===== src/rtl/priority_fifo_reader_if.sv =====
// ============================================================================
// Module      : priority_fifo_reader_if
// Description : FIFO read port and downstream valid/ready stream bundle.
// Revision    : 1.0 - initial release
// ============================================================================
`default_nettype none

interface priority_fifo_reader_if #(
    parameter int WIDTH = 8,
    parameter int CNT_W = 16
);
    logic             fifo_empty;
    logic [WIDTH-1:0] fifo_data_out;
    logic             fifo_read_en;
    logic             out_valid;
    logic             out_ready;
    logic [WIDTH-1:0] out_data;
    logic [CNT_W-1:0] rd_count;
    logic             busy;

    modport master (
        input  fifo_empty, fifo_data_out, out_ready,
        output fifo_read_en, out_valid, out_data, rd_count, busy
    );

    modport slave (
        output fifo_empty, fifo_data_out, out_ready,
        input  fifo_read_en, out_valid, out_data, rd_count, busy
    );
endinterface

`default_nettype wire


===== src/rtl/priority_fifo_reader.sv =====
// ============================================================================
// Module      : priority_fifo_reader
// Description : Pops the priority FIFO and re-presents words as a valid/ready stream.
// Revision    : 1.0 - initial release
// ============================================================================
`default_nettype none

module priority_fifo_reader #(
    parameter int WIDTH  = 8,
    parameter int RD_GAP = 1,
    parameter int CNT_W  = 16
) (
    input  wire                    clk,
    input  wire                    reset,
    priority_fifo_reader_if.master bus
);
    localparam int GAP_W = (RD_GAP < 2) ? 1 : $clog2(RD_GAP + 1);
    localparam logic [GAP_W-1:0] c_GAP_LOAD = GAP_W'(RD_GAP);
    localparam logic [GAP_W-1:0] c_GAP_LAST = GAP_W'(1);

    typedef enum logic [0:0] {
        S_IDLE = 1'b0,
        S_GAP  = 1'b1
    } state_t;

    state_t           r_state;
    logic [GAP_W-1:0] r_gap_cnt;
    logic             r_cap_pending;
    logic [WIDTH-1:0] r_buf [2];
    logic             r_wptr;
    logic             r_rptr;
    logic [1:0]       r_occ;
    logic [CNT_W-1:0] r_rd_count;

    logic w_space;
    logic w_issue;
    logic w_pop;

    // The in-flight word is counted as occupied so a capture can never overflow.
    assign w_space = (r_occ == 2'd0) || ((r_occ == 2'd1) && !r_cap_pending);
    assign w_issue = (r_state == S_IDLE) && !bus.fifo_empty && w_space && !reset;
    assign w_pop   = (r_occ != 2'd0) && bus.out_ready;

    always_ff @(posedge clk or posedge reset) begin
        if (reset) begin
            r_state       <= S_IDLE;
            r_gap_cnt     <= '0;
            r_cap_pending <= 1'b0;
            r_buf[0]      <= '0;
            r_buf[1]      <= '0;
            r_wptr        <= 1'b0;
            r_rptr        <= 1'b0;
            r_occ         <= 2'd0;
            r_rd_count    <= '0;
        end else begin
            unique case (r_state)
                S_IDLE: begin
                    if (w_issue) begin
                        r_state   <= S_GAP;
                        r_gap_cnt <= c_GAP_LOAD;
                    end
                end
                S_GAP: begin
                    r_gap_cnt <= r_gap_cnt - c_GAP_LAST;
                    if (r_gap_cnt == c_GAP_LAST) begin
                        r_state <= S_IDLE;
                    end
                end
                default: r_state <= S_IDLE;
            endcase

            // Issue only happens in IDLE and capture always lands in GAP, so they never overlap.
            r_cap_pending <= w_issue;

            if (r_cap_pending) begin
                r_buf[r_wptr] <= bus.fifo_data_out;
                r_wptr        <= ~r_wptr;
            end

            if (w_pop) begin
                r_rptr <= ~r_rptr;
                if (r_rd_count != {CNT_W{1'b1}}) begin
                    r_rd_count <= r_rd_count + 1'b1;
                end
            end

            unique case ({r_cap_pending, w_pop})
                2'b10:   r_occ <= r_occ + 2'd1;
                2'b01:   r_occ <= r_occ - 2'd1;
                default: r_occ <= r_occ;
            endcase
        end
    end

    assign bus.fifo_read_en = w_issue;
    assign bus.out_valid    = (r_occ != 2'd0);
    assign bus.out_data     = r_buf[r_rptr];
    assign bus.rd_count     = r_rd_count;
    assign bus.busy         = r_cap_pending || (r_state == S_GAP) || (r_occ != 2'd0);
endmodule

`default_nettype wire


===== src/flat_wrapper.sv =====
// flat-port wrapper written by rule: the top's interface ports become plain ports
module priority_fifo_reader_flat 
#(
    parameter int WIDTH  = 8,
    parameter int RD_GAP = 1,
    parameter int CNT_W  = 16
)
  (clk, reset, bus_fifo_empty, bus_fifo_data_out, bus_out_ready, bus_fifo_read_en, bus_out_valid, bus_out_data, bus_rd_count, bus_busy);
  priority_fifo_reader_if #(.WIDTH(WIDTH), .CNT_W(CNT_W)) bus_i ();
  input  wire clk;
  input  wire reset;
  input wire logic [$bits(bus_i.fifo_empty)-1:0] bus_fifo_empty;
  input wire logic [$bits(bus_i.fifo_data_out)-1:0] bus_fifo_data_out;
  input wire logic [$bits(bus_i.out_ready)-1:0] bus_out_ready;
  output wire logic [$bits(bus_i.fifo_read_en)-1:0] bus_fifo_read_en;
  output wire logic [$bits(bus_i.out_valid)-1:0] bus_out_valid;
  output wire logic [$bits(bus_i.out_data)-1:0] bus_out_data;
  output wire logic [$bits(bus_i.rd_count)-1:0] bus_rd_count;
  output wire logic [$bits(bus_i.busy)-1:0] bus_busy;
  assign bus_i.fifo_empty = bus_fifo_empty;
  assign bus_i.fifo_data_out = bus_fifo_data_out;
  assign bus_i.out_ready = bus_out_ready;
  assign bus_fifo_read_en = bus_i.fifo_read_en;
  assign bus_out_valid = bus_i.out_valid;
  assign bus_out_data = bus_i.out_data;
  assign bus_rd_count = bus_i.rd_count;
  assign bus_busy = bus_i.busy;
  priority_fifo_reader #(.WIDTH(WIDTH), .RD_GAP(RD_GAP), .CNT_W(CNT_W)) u_core (.clk(clk), .reset(reset), .bus(bus_i));
endmodule

===== config.mk =====
export PLATFORM = asap7
export DESIGN_NAME = priority_fifo_reader_flat
export DESIGN_NICKNAME = d
export VERILOG_FILES = /design/src/rtl/priority_fifo_reader_if.sv /design/src/rtl/priority_fifo_reader.sv /design/src/flat_wrapper.sv
export SDC_FILE = /design/constraint.sdc
export NUM_CORES = 1
export LEC_CHECK = 0
export BUFFER_PORTS_ARGS = -buffer_cell BUFx2_ASAP7_75t_R
export CAP_MARGIN = 20
export CELL_PAD_IN_SITES_DETAIL_PLACEMENT = 1
export CELL_PAD_IN_SITES_GLOBAL_PLACEMENT = 1
export CORE_MARGIN = 2
export CORE_UTILIZATION = 45
export CORNER = BC
export DETAILED_ROUTE_END_ITERATION = 6
export GPL_TIMING_DRIVEN = 1
export PLACE_DENSITY_LB_ADDON = 0.12
export SYNTH_ARGS = -nofsm -noshare
export SYNTH_HDL_FRONTEND = slang
export SYNTH_SLANG_ARGS = --single-unit

===== constraint.sdc =====
# times in ps, capacitances in fF
create_clock -name clk -period 330 [get_ports clk]
set_clock_uncertainty 5 [all_clocks]
set_input_delay 82.5 -clock clk [delete_from_list [all_inputs] [get_ports clk]]
set_output_delay 82.5 -clock clk [all_outputs]
set_load 0.5 [all_outputs]

===== asap7_excerpts/config.mk =====
# From asap7/config.mk (excerpt)
# A value set with ?= is a default, which the design's own settings replace.
export DONT_USE_CELLS          = *x1p*_ASAP7* *xp*_ASAP7*
export DONT_USE_CELLS          += SDF* ICG*
export PLACE_DENSITY ?= 0.60
export MIN_ROUTING_LAYER       ?= M2
export MIN_CLK_ROUTING_LAYER   ?= M4
export MAX_ROUTING_LAYER       ?= M7

===== asap7_excerpts/tech.lef =====
# From asap7/lef/asap7_tech_1x_201209.lef (excerpt)
LAYER M1
  TYPE ROUTING ;
  DIRECTION VERTICAL ;
  PITCH 0.036 ;
  WIDTH 0.018 ;
END M1
LAYER M2
  TYPE ROUTING ;
  DIRECTION HORIZONTAL ;
  WIDTH 0.018 ;
  PITCH 0.045 0.036 ;
END M2
LAYER M3
  TYPE ROUTING ;
  DIRECTION VERTICAL ;
  PITCH 0.036 ;
  WIDTH 0.018 ;
END M3
LAYER M4
  TYPE ROUTING ;
  DIRECTION HORIZONTAL ;
  PITCH 0.048 ;
  WIDTH 0.024 ;
END M4
LAYER M5
  TYPE ROUTING ;
  DIRECTION VERTICAL ;
  PITCH 0.048 ;
  WIDTH 0.024 ;
END M5
LAYER M6
  TYPE ROUTING ;
  DIRECTION HORIZONTAL ;
  PITCH 0.064 ;
  WIDTH 0.032 ;
END M6
LAYER M7
  TYPE ROUTING ;
  DIRECTION VERTICAL ;
  PITCH 0.064 ;
  WIDTH 0.032 ;
  TYPE ROUTING ;
  DIRECTION VERTICAL ;
END M7
# From asap7/lef/asap7sc7p5t_28_R_1x_220121a.lef (excerpt)
SITE asap7sc7p5t
  CLASS CORE ;
  SIZE 0.054 BY 0.270 ;
END asap7sc7p5t

===== asap7_excerpts/setRC.tcl =====
# From asap7/setRC.tcl (excerpt)
# Resistance in kohm and capacitance in fF, per um of wire. Final timing uses extracted values instead.
set_layer_rc -layer M2 -resistance 4.62311E-02 -capacitance 1.84542E-01
set_layer_rc -layer M3 -resistance 3.63251E-02 -capacitance 1.53955E-01
set_layer_rc -layer M4 -resistance 2.03083E-02 -capacitance 1.89434E-01
set_layer_rc -layer M5 -resistance 1.93005E-02 -capacitance 1.71593E-01
set_layer_rc -layer M6 -resistance 1.18619E-02 -capacitance 1.76146E-01
set_layer_rc -layer M7 -resistance 1.25311E-02 -capacitance 1.47030E-01
set_wire_rc -signal -resistance 3.23151E-02 -capacitance 1.73323E-01
set_wire_rc -clock -resistance 5.13971E-02 -capacitance 1.44549E-01

===== asap7_excerpts/cells.lib =====
/* An excerpt, not the whole library; the values are those that the flow read. It holds, for a
   selection of cell families, the type with the most total area after synthesis (run 1). It also
   covers part of the worst setup path after synthesis (run 1). Delay tables are given for some arcs
   of that path. Where several tables fit an arc's edges, the slowest sets its delay; tables that
   set no delay on this path are left out. All files have the units and conditions of the first.
   Other cells, attributes and tables are omitted. */
/* asap7/lib/NLDM/asap7sc7p5t_INVBUF_RVT_FF_nldm_220122.lib.gz */
library (asap7sc7p5t_INVBUF_RVT_FF_nldm_211120) {
  delay_model : table_lookup;
  capacitive_load_unit (1,ff);
  leakage_power_unit : "1pW";
  time_unit : "1ps";
  voltage_unit : "1V";
  input_threshold_pct_fall : 50;
  input_threshold_pct_rise : 50;
  nom_temperature : 0;
  nom_voltage : 0.77;
  output_threshold_pct_fall : 50;
  output_threshold_pct_rise : 50;
  slew_lower_threshold_pct_fall : 10;
  slew_lower_threshold_pct_rise : 10;
  slew_upper_threshold_pct_fall : 90;
  slew_upper_threshold_pct_rise : 90;
  operating_conditions (PVT_0P77V_0C) {
    process : 1;
    temperature : 0;
    voltage : 0.77;
  }
  lu_table_template (delay_template_7x7_x1) {
    variable_1 : input_net_transition;
    variable_2 : total_output_net_capacitance;
  }
  cell (INVx1_ASAP7_75t_R) {
    area : 0.04374;
    pin (Y) {
      direction : output;
      function : "!A";
      max_capacitance : 46.08;
      timing () {
        related_pin : "A";
        timing_sense : negative_unate;
        timing_type : combinational;
        cell_rise (delay_template_7x7_x1) {
          index_1 ("5, 10, 20, 40, 80, 160, 320");
          index_2 ("0.72, 1.44, 2.88, 5.76, 11.52, 23.04, 46.08");
          values ( \
            "5.14806, 7.10554, 10.9386, 18.4988, 33.611, 63.8098, 124.057", \
            "6.61307, 8.77241, 12.5882, 20.1878, 35.2695, 65.3812, 125.717", \
            "8.68634, 11.5546, 16.0743, 23.6779, 38.7117, 68.7532, 129.057", \
            "11.5826, 15.3862, 21.4407, 30.6086, 45.8807, 76.0423, 136.01", \
            "15.5679, 20.7902, 28.861, 41.2033, 59.6935, 89.9615, 149.886", \
            "21.3729, 28.3053, 39.0587, 55.8996, 80.5968, 117.616, 178.899", \
            "30.1036, 39.2435, 53.6985, 75.924, 109.691, 159.007, 233.942" \
          );
        }
      }
    }
    pin (A) {
      direction : input;
      capacitance : 0.683716;
    }
  }
}
/* asap7/lib/NLDM/asap7sc7p5t_OA_RVT_FF_nldm_211120.lib.gz */
library (asap7sc7p5t_OA_RVT_FF_nldm_211120) {
  lu_table_template (delay_template_7x7_x1) {
    variable_1 : input_net_transition;
    variable_2 : total_output_net_capacitance;
  }
  cell (OA21x2_ASAP7_75t_R) {
    area : 0.10206;
    leakage_power () {
      value : 118.393;
    }
    pin (Y) {
      direction : output;
      function : "(A1 * B) + (A2 * B)";
      max_capacitance : 92.16;
      timing () {
        related_pin : "B";
        timing_sense : positive_unate;
        timing_type : combinational;
        when : "(A1 * !A2)";
        cell_rise (delay_template_7x7_x1) {
          index_1 ("5, 10, 20, 40, 80, 160, 320");
          index_2 ("1.44, 2.88, 5.76, 11.52, 23.04, 46.08, 92.16");
          values ( \
            "16.2206, 18.7715, 23.1502, 31.1067, 46.4611, 76.8978, 137.659", \
            "17.1387, 19.688, 24.067, 32.0298, 47.3849, 77.8255, 138.587", \
            "18.9316, 21.4773, 25.8598, 33.8223, 49.1643, 79.6105, 140.368", \
            "21.713, 24.3251, 28.7729, 36.8195, 52.1936, 82.6403, 143.418", \
            "25.7161, 28.3808, 32.8934, 40.9589, 56.4464, 86.9932, 147.727", \
            "31.0501, 33.8855, 38.5195, 46.6284, 62.1785, 92.6434, 153.608", \
            "37.5161, 40.666, 45.6937, 54.1401, 69.7116, 100.244, 161.192" \
          );
        }
      }
    }
    pin (A1) {
      direction : input;
      capacitance : 0.618357;
    }
    pin (A2) {
      direction : input;
      capacitance : 0.64849;
    }
    pin (B) {
      direction : input;
      capacitance : 0.636321;
    }
  }
}
/* asap7/lib/NLDM/asap7sc7p5t_SIMPLE_RVT_FF_nldm_211120.lib.gz */
library (asap7sc7p5t_SIMPLE_RVT_FF_nldm_250407) {
  lu_table_template (delay_template_7x7) {
    variable_1 : input_net_transition;
    variable_2 : total_output_net_capacitance;
  }
  cell (AND4x1_ASAP7_75t_R) {
    area : 0.10206;
    pin (Y) {
      direction : output;
      function : "(A * B * C * D)";
      max_capacitance : 46.08;
      timing () {
        related_pin : "D";
        timing_sense : positive_unate;
        timing_type : combinational;
        cell_rise (delay_template_7x7) {
          index_1 ("5, 10, 20, 40, 80, 160, 320");
          index_2 ("0.72, 1.44, 2.88, 5.76, 11.52, 23.04, 46.08");
          values ( \
            "21.5407, 24.4278, 29.2699, 37.665, 53.196, 83.5155, 143.911", \
            "22.1376, 25.022, 29.858, 38.2563, 53.791, 84.1086, 144.489", \
            "23.1777, 26.0617, 30.894, 39.2961, 54.8279, 85.1505, 145.556", \
            "24.6138, 27.5692, 32.4811, 40.9674, 56.5559, 86.8762, 147.269", \
            "26.7493, 29.7651, 34.758, 43.3363, 59.0565, 89.5232, 149.919", \
            "29.9204, 33.1069, 38.3001, 47.0652, 62.9146, 93.4259, 153.977", \
            "34.1975, 37.717, 43.3561, 52.6223, 68.9572, 99.7136, 160.329" \
          );
        }
      }
    }
    pin (A) {
      direction : input;
      capacitance : 0.65759;
    }
    pin (B) {
      direction : input;
      capacitance : 0.613859;
    }
    pin (C) {
      direction : input;
      capacitance : 0.612111;
    }
    pin (D) {
      direction : input;
      capacitance : 0.630056;
    }
  }
  cell (NAND2x1_ASAP7_75t_R) {
    area : 0.08748;
    cell_leakage_power : 73.0228;
    leakage_power () {
      value : 73.0228;
    }
    pin (Y) {
      direction : output;
      function : "(!A) + (!B)";
      max_capacitance : 46.08;
    }
    pin (A) {
      direction : input;
      capacitance : 1.07898;
    }
    pin (B) {
      direction : input;
      capacitance : 1.08055;
    }
  }
}
/* asap7/lib/NLDM/asap7sc7p5t_SEQ_RVT_FF_nldm_220123.lib */
library (asap7sc7p5t_SEQ_RVT_FF_nldm_220123) {
  cell (DFFASRHQNx1_ASAP7_75t_R) {
    area : 0.37908;
    leakage_power () {
      value : 190.671;
    }
    pin (QN) {
      direction : output;
      function : "IQN";
      max_capacitance : 46.08;
    }
    pin (CLK) {
      direction : input;
      capacitance : 0.503152;
    }
    pin (D) {
      direction : input;
      capacitance : 0.623429;
    }
    pin (RESETN) {
      direction : input;
      capacitance : 0.802909;
    }
    pin (SETN) {
      direction : input;
      capacitance : 1.16446;
    }
    ff (IQN,IQNN) {
      clear : "!SETN";
      clocked_on : "CLK";
      next_state : "!D";
      preset : "!RESETN";
    }
  }
}

=== The excerpt's cells in the synthesized netlist (run 1) ===
{| class="wikitable"
|+ Instances and area
! cell type !! number !! area (sq um)
|-
| DFFASRHQNx1 || 39 || 14.784
|-
| OA21x2 || 25 || 2.552
|-
| NAND2x1 || 25 || 2.187
|-
| INVx1 || 31 || 1.356
|-
| AND4x1 || 2 || 0.204
|-
| types not in the excerpt (24) || 70 || 8.281
|-
| all cells || 192 || 29.364
|}

=== Worst setup path after synthesis (run 1), arc by arc ===
No wires, ideal clock.

* Kind: input to output
* Input arrival: 82.5 ps

{| class="wikitable"
|+ Arcs
! cell type !! timing arc !! transitions !! input transition (ps) !! load capacitance (fF) !! cell delay (ps)
|-
| INVx1 || A -> Y || fall -> rise || 0.0 || 31.94 || 85.5
|-
| AND4x1 || D -> Y || rise -> rise || 190.3 || 0.64 || 30.4
|-
| OA21x2 || B -> Y || rise -> rise || 12.2 || 2.31 || 19.1
|}

* Data arrival time: 217.4 ps
* Data required time: 242.5 ps
* Slack: 25.1 ps

==> impl_metrics.tcl, run 1 <==
set metrics [dict create \
    nets 280 \
    cp_top_family "flip-flops" \
    postCtsSetupBuffers 0 \
    synth_commonest_cells "39 x DFFASRHQNx1, 31 x INVx1, 25 x NAND2x1, 25 x OA21x2, 12 x XNOR2x1" \
    cts_root_buffer "BUFx2" \
    fmax_mhz 3663 \
    cp_max_fo 17 \
    syn_to_final_growth_pct 21.30 \
    clock_sinks 39 \
    numCtsBuffers 5 \
    core-area_sq_um 62.58 \
    setup_viol 0 \
    synth_area_leaders "DFFASRHQNx1 50%, OA21x2 8.7%, NAND2x1 7.4%" \
    rows 29 \
    timing.slew.headroom_pct 65.05 \
    yosys.area_share.adder_pct 0 \
    routed_wl_um 532 \
    period_share_pct 82.73 \
    tightest_slew_ps 111.8 \
    peakVddDrop_v 0.003455 \
    avgViaCountPerCell 5.684 \
    numPortBuffers 38 \
    finalHoldViolations 0 \
    synthCells 192 \
    htreeDepth 2 \
    r2r_cells 4 \
    worstHoldStart "u_core.bus.rd_count[3]" \
    cts_tree "built" \
    crit_required_ps 243 \
    maxCapViolCount 0 \
    drt-initial-drc-count 44 \
    synth_compound_area_share_pct 11.27 \
    drive_gt1_share_pct 33.96 \
    cts_resized 0 \
    firstDrtPassIters 2 \
    slew_viol_final 0 \
    postCtsHoldBufs 0 \
    vias 1853 \
    grt.overflow.total 0 \
    r2r_start "u_core.bus.rd_count[13]" \
    chipHeight_um 12.08 \
    synth_top_area_cell "DFFASRHQNx1" \
    p_per_area_nw_per_um2 24800 \
    multi_input_area_sq_um 12.39 \
    synth.most_common_cell "DFFASRHQNx1" \
    leakage_nw 17.38 \
    slowest_delay_ps 90 \
    grt_max_degree 40 \
    path_buf_inv 1 \
    min_path_cells 1 \
    seq_area_sq_um 14.78 \
    hold_class "register to register" \
    synth_comb_area_leader "simple AND/OR/NAND/NOR gates" \
    cts.path.max_buffers 2 \
    place.gp.congestion 0.5251 \
    cp.depth 3 \
    synthArstFlopShare_pct 100.0 \
    crit_type "register to primary output" \
    worst_path_max_delay_cell "DFFASRHQNx1" \
    clock_latency_ps 39 \
    antenna_cells 0 \
    crit_chain "NAND2x1 > OA21x2 > BUFx2" \
    synth-seq-cells 39 \
    yosys.area_share.simple_pct 20.51 \
    startpoint_type "register" \
    fp.dieW_um 12.08 \
    synth-xor-area-share_pct 10.43 \
    endpoint_kind "primary output" \
    start_util_pct 46.92 \
    fin_crit_ps 273.0 \
    path_clk_slew_ps 26 \
    synth_area_sq_um 29.36 \
    tns_ps 0 \
    synth.yosys.seq_area_share_pct 50.35 \
    final_core_util_pct 56.92 \
    synth_area_per_cell_sq_um 0.1529 \
    drc_errors 0 \
    ant_nets 0 \
    globalRouteTotalUtil_pct 4.779 \
    ys_types 29 \
    cp_data_arrival_time_ps 186 \
    synth_top_area_share_pct 50.35 \
    wl_per_cell_um 1.632 \
    status "complete, no violations" \
    rsz0062_at_grt "false" \
    cp-startpoint "u_core.r_rptr" \
    die_area_sq_um 145.9 \
    ios 39 \
    grt_pass1_vias 1891 \
    fillerInstances 478 \
    synth.yosys.warnings 1 \
    grt_pass1_wl_um 920 \
    dp_hpwl_um 410 \
    synth_ff_type "DFFASRHQNx1" \
]
[cell families (layout without fill, tap and decap cells)]
family | after synthesis | count (layout)
other cells | 1 | 39
xor+xnor | 18 | 18
compound gates | 32 | 32
flops | 39 | 39
simple gates | 62 | 62
buf+inv | 40 | 78
[where the power goes]
part | switching (W) | leakage (nW) | internal [W]
clock | 0.0000559 | 0.598 | 0.0000545
combinational | 0.000146 | 12.1 | 0.000234
sequential | 0.0000990 | 4.69 | 0.000294
[registers in the layout, summed over array words and instances (netlist names)]
name,flops
u_core.r_gap_cnt,1
u_core.r_buf,16
u_core.bus.rd_count,16
u_core.r_occ,2
u_core.r_rptr,1
u_core.r_cap_pending,1
u_core.r_wptr,1
u_core.r_state,1
[final cells by class]
| cell class | count | area share, % |
|---|---|---|
| multi-input combinational | 112 | 34.79 |
| tap | 58 | 4.748 |
| clock buffer | 7 | 2.169 |
| inverter | 32 | 3.971 |
| tie | 39 | 4.789 |
| sequential | 39 | 41.51 |
| timing repair buffer | 39 | 8.023 |
[routing by layer]
| metal | global-route usage [%] | vias to the layer above | wire length [um] |
|---|---|---|---|
| M7 | 0 | - | 0 |
| M1 | - | 710 | - |
| M6 | 0 | 0 | 0 |
| M5 | 2.232 | 0 | 33 |
| M3 | 9.571 | 69 | 261 |
| M2 | 9.313 | 1040 | 196 |
| M4 | 2.335 | 34 | 41 |
[path summary, 6_finish.rpt]
path | to | slack, ps
max in group asynchronous | u_core.r_buf[11] | 229
setup reg to reg | u_core.bus.rd_count[1] | 125
hold / removal | u_core.bus.rd_count[3] | 37
min in group asynchronous | u_core.r_buf[6] | 66
setup / recovery | bus_out_data[1] | 57
hold reg to reg | u_core.bus.rd_count[3] | 37
[cell usage in the layout (no fill, tap or decap), drive strengths merged]
cell / n
OR4: 11
BUF: 46
DFFASRHQN: 39
OR3: 2
NOR3: 2
OR2: 3
OAI21: 1
AND3: 6
OA21: 25
AO21: 2
OA211: 1
AOI21: 3
INV: 32
AND4: 5
AND2: 2
OR5: 1
TIEHI: 39
NAND2: 25
XOR2: 2
NOR2: 4
AND5: 1
XNOR2: 16
[through the flow]
stage	instances	power, W	worst slack [ps]	hold WS, ps	cell area (sq um)
after global routing	326	0.0009251	49.61	38.36	35.62
final	326	0.0008834	56.98	37.13	35.62
after global placement	319	0.0007807	85.07	36.88	34.85
after floorplan	230	0.0006906	25.09	35.44	31.03
after detailed placement	319	0.0007867	84.32	37.14	34.85
after CTS	326	0.0008959	54.46	37.35	35.62
(Power assumes the default switching activity.)
==> run 2: changes to the inputs <==
- CORE_UTILIZATION: 45 -> 41
- clock period: 330 -> 240 ps (I/O delays scaled with it)
==> run 2 against run 1 <==
Net effect:
- final cell count grew 1.2%
- global-route usage fell by 0.27 points
- power increased by 39%
- clock-buffer cell count did not move
- critical path depth grew 1
- via count fell by 0.43%
- core utilization down 4.0 points
- die area increased by 6.5%
- worst setup slack worse by 47 ps
- largest cell class unchanged
- highest routed layer unchanged
==> impl_metrics.tcl, run 2 (synthesis results as in run 1) <==
set metrics [dict create \
    clock_sinks 39 \
    wl_m2_um 218 \
    crit_required_ps 175 \
    core-area_sq_um 67.80 \
    cts_resized 0 \
    peakVddDrop_v 0.005340 \
    wl_m3_um 247 \
    ios 39 \
    vias 1845 \
    final_core_util_pct 52.88 \
    period_share_pct 95.98 \
    setup_viol 0 \
    swShare_pct 34.40 \
    pre_cts_ws_ps 41.43 \
    min_path_cells 2 \
    numCtsBuffers 5 \
    firstDrtPassIters 2 \
    dp_cells 322 \
    start_util_pct 43.31 \
    globalRouteTotalUtil_pct 4.504 \
    chipHeight_um 12.46 \
    grt_pass1_wl_um 882 \
    m4_wirelength_um 51 \
    finalHoldViolations 0 \
    drt-initial-drc-count 66 \
    leakage_nw 17.51 \
    final_cell_area_sq_um 35.85 \
    endpoint_kind "primary output" \
    cts.path.max_buffers 2 \
    syn_to_final_growth_pct 22.10 \
    final_cells 330 \
    clock_latency_ps 40 \
    postCtsHoldBufs 0 \
    placed_area_sq_um 35.01 \
    htreeDepth 2 \
    routed_wl_um 545 \
    drc_errors 0 \
    dp_hpwl_um 410.7 \
    place.gp.congestion 0.5154 \
    r2r_cells 4 \
    nets 281 \
    worstHoldEndpoint "u_core.r_buf[10]" \
    hold_class "input pin to register" \
    fin_crit_ps 230.3 \
    grt_max_degree 40 \
    worstHoldStart "bus_fifo_data_out[2]" \
    timing.slew.headroom_pct 65.95 \
    grt_pass1_vias 1733 \
    fmax_mhz 4341 \
    p_comb_share_pct 44.3 \
    slew_viol_final 0 \
    drive_gt1_share_pct 34.81 \
    reg2reg_setup_slack_ps 38 \
    numPortBuffers 38 \
    maxCapViolCount 0 \
    status "complete, no violations" \
    die_area_sq_um 155.3 \
    antenna_cells 0 \
    path_clk_slew_ps 28 \
    startpoint_type "register" \
    layout_common_cells "43 x BUFx2, 39 x DFFASRHQNx1, 39 x TIEHIx1" \
    p_int_w 0.0008063 \
    wl_per_cell_um 1.652 \
    crit_type "register to primary output" \
    p_switching_w 0.0004228 \
    clkPwrFrac_pct 13.2 \
    reg2reg_to "u_core.bus.rd_count[1]" \
    avgViaCountPerCell 5.591 \
    tns_ps 0 \
    cts_root_buffer "BUFx2" \
    cp_max_fo 16 \
    p_per_area_nw_per_um2 34280 \
    rows 30 \
    fp.dieW_um 12.46 \
    r2r_start "u_core.bus.rd_count[13]" \
    ant_nets 0 \
    rsz0062_at_grt "false" \
    finalWorstSetupSlack_ps 9.654 \
    cts_tree "built" \
    grt.overflow.total 0 \
    final_common_cell "BUFx2" \
    tightest_slew_ps 109.0 \
    cp_data_arrival_time_ps 165 \
    p_seq_share_pct 42.5 \
    postCtsSetupBuffers 0 \
]
==> run 2: cell types whose count changed in the layout (fill, tap and decap cells not counted) <==
cell / before / now
INVx3: 0 / 1
BUFx3: 1 / 2
INVx1: 31 / 30
INVx2: 1 / 2
==> run 2: worst max path at each step <==
| stage | cells after the start | slack [ps] | end | start |
|---|---|---|---|---|
| after floorplan | 3 | 26 | bus_fifo_read_en | reset |
| after global placement | 5 | 42 | bus_fifo_read_en | reset |
| after detailed placement | 5 | 41 | bus_fifo_read_en | reset |
| after CTS | 4 | 8 | bus_out_data[0] | u_core.r_rptr |
| after global routing | 4 | 2 | bus_out_data[0] | u_core.r_rptr |
| final | 4 | 10 | bus_out_data[2] | u_core.r_rptr |
==> run 2: layer usage <==
layer | vias up | track usage (%) | part of all wire (%)
M1 | 714 | - | -
M2 | 1023 | 10.12 | 40
M3 | 82 | 7.954 | 45
M4 | 26 | 2.290 | 9.4
M5 | 0 | 1.894 | 5.1
M6 | 0 | 0 | 0
M7 | - | 0 | 0
==> run 2: worst max-delay path, cell delays in order (launching register included) <==
cell and delay [ps]:
DFFASRHQNx1 50, BUFx3 29, NAND2x1 15, OA21x2 17
BUFx2 12
==> run 2: through the flow <==
stage	power [W]	hold slack, ps
floorplan	0.0009491	35.44
global placement	0.001080	36.99
detailed placement	0.001086	37.34
CTS	0.001244	27.00
global route	0.001286	24.18
finish	0.001229	27.86
==> run 2: final cells by class <==
type                            instances  area [sq um]
Clock buffer                            7        0.7727
Timing Repair Buffer                   40         2.945
Tap cell                               60         1.750
Multi-Input combinational cell        112         12.39
Sequential cell                        39         14.78
Fill cell                             483         31.94
Clock inverter                          1       0.07290
Tie cell                               39         1.706
Inverter                               32         1.429
==> run 2: power by group through the flow <==
stage                     registers, W  logic, W  clock network, W
after floorplan               0.000508  0.000441                 0
after global placement        0.000531  0.000549                 0
after detailed placement      0.000532  0.000554                 0
after CTS                     0.000524  0.000555          0.000164
after global routing          0.000533  0.000580          0.000174
final                         0.000523  0.000544          0.000162
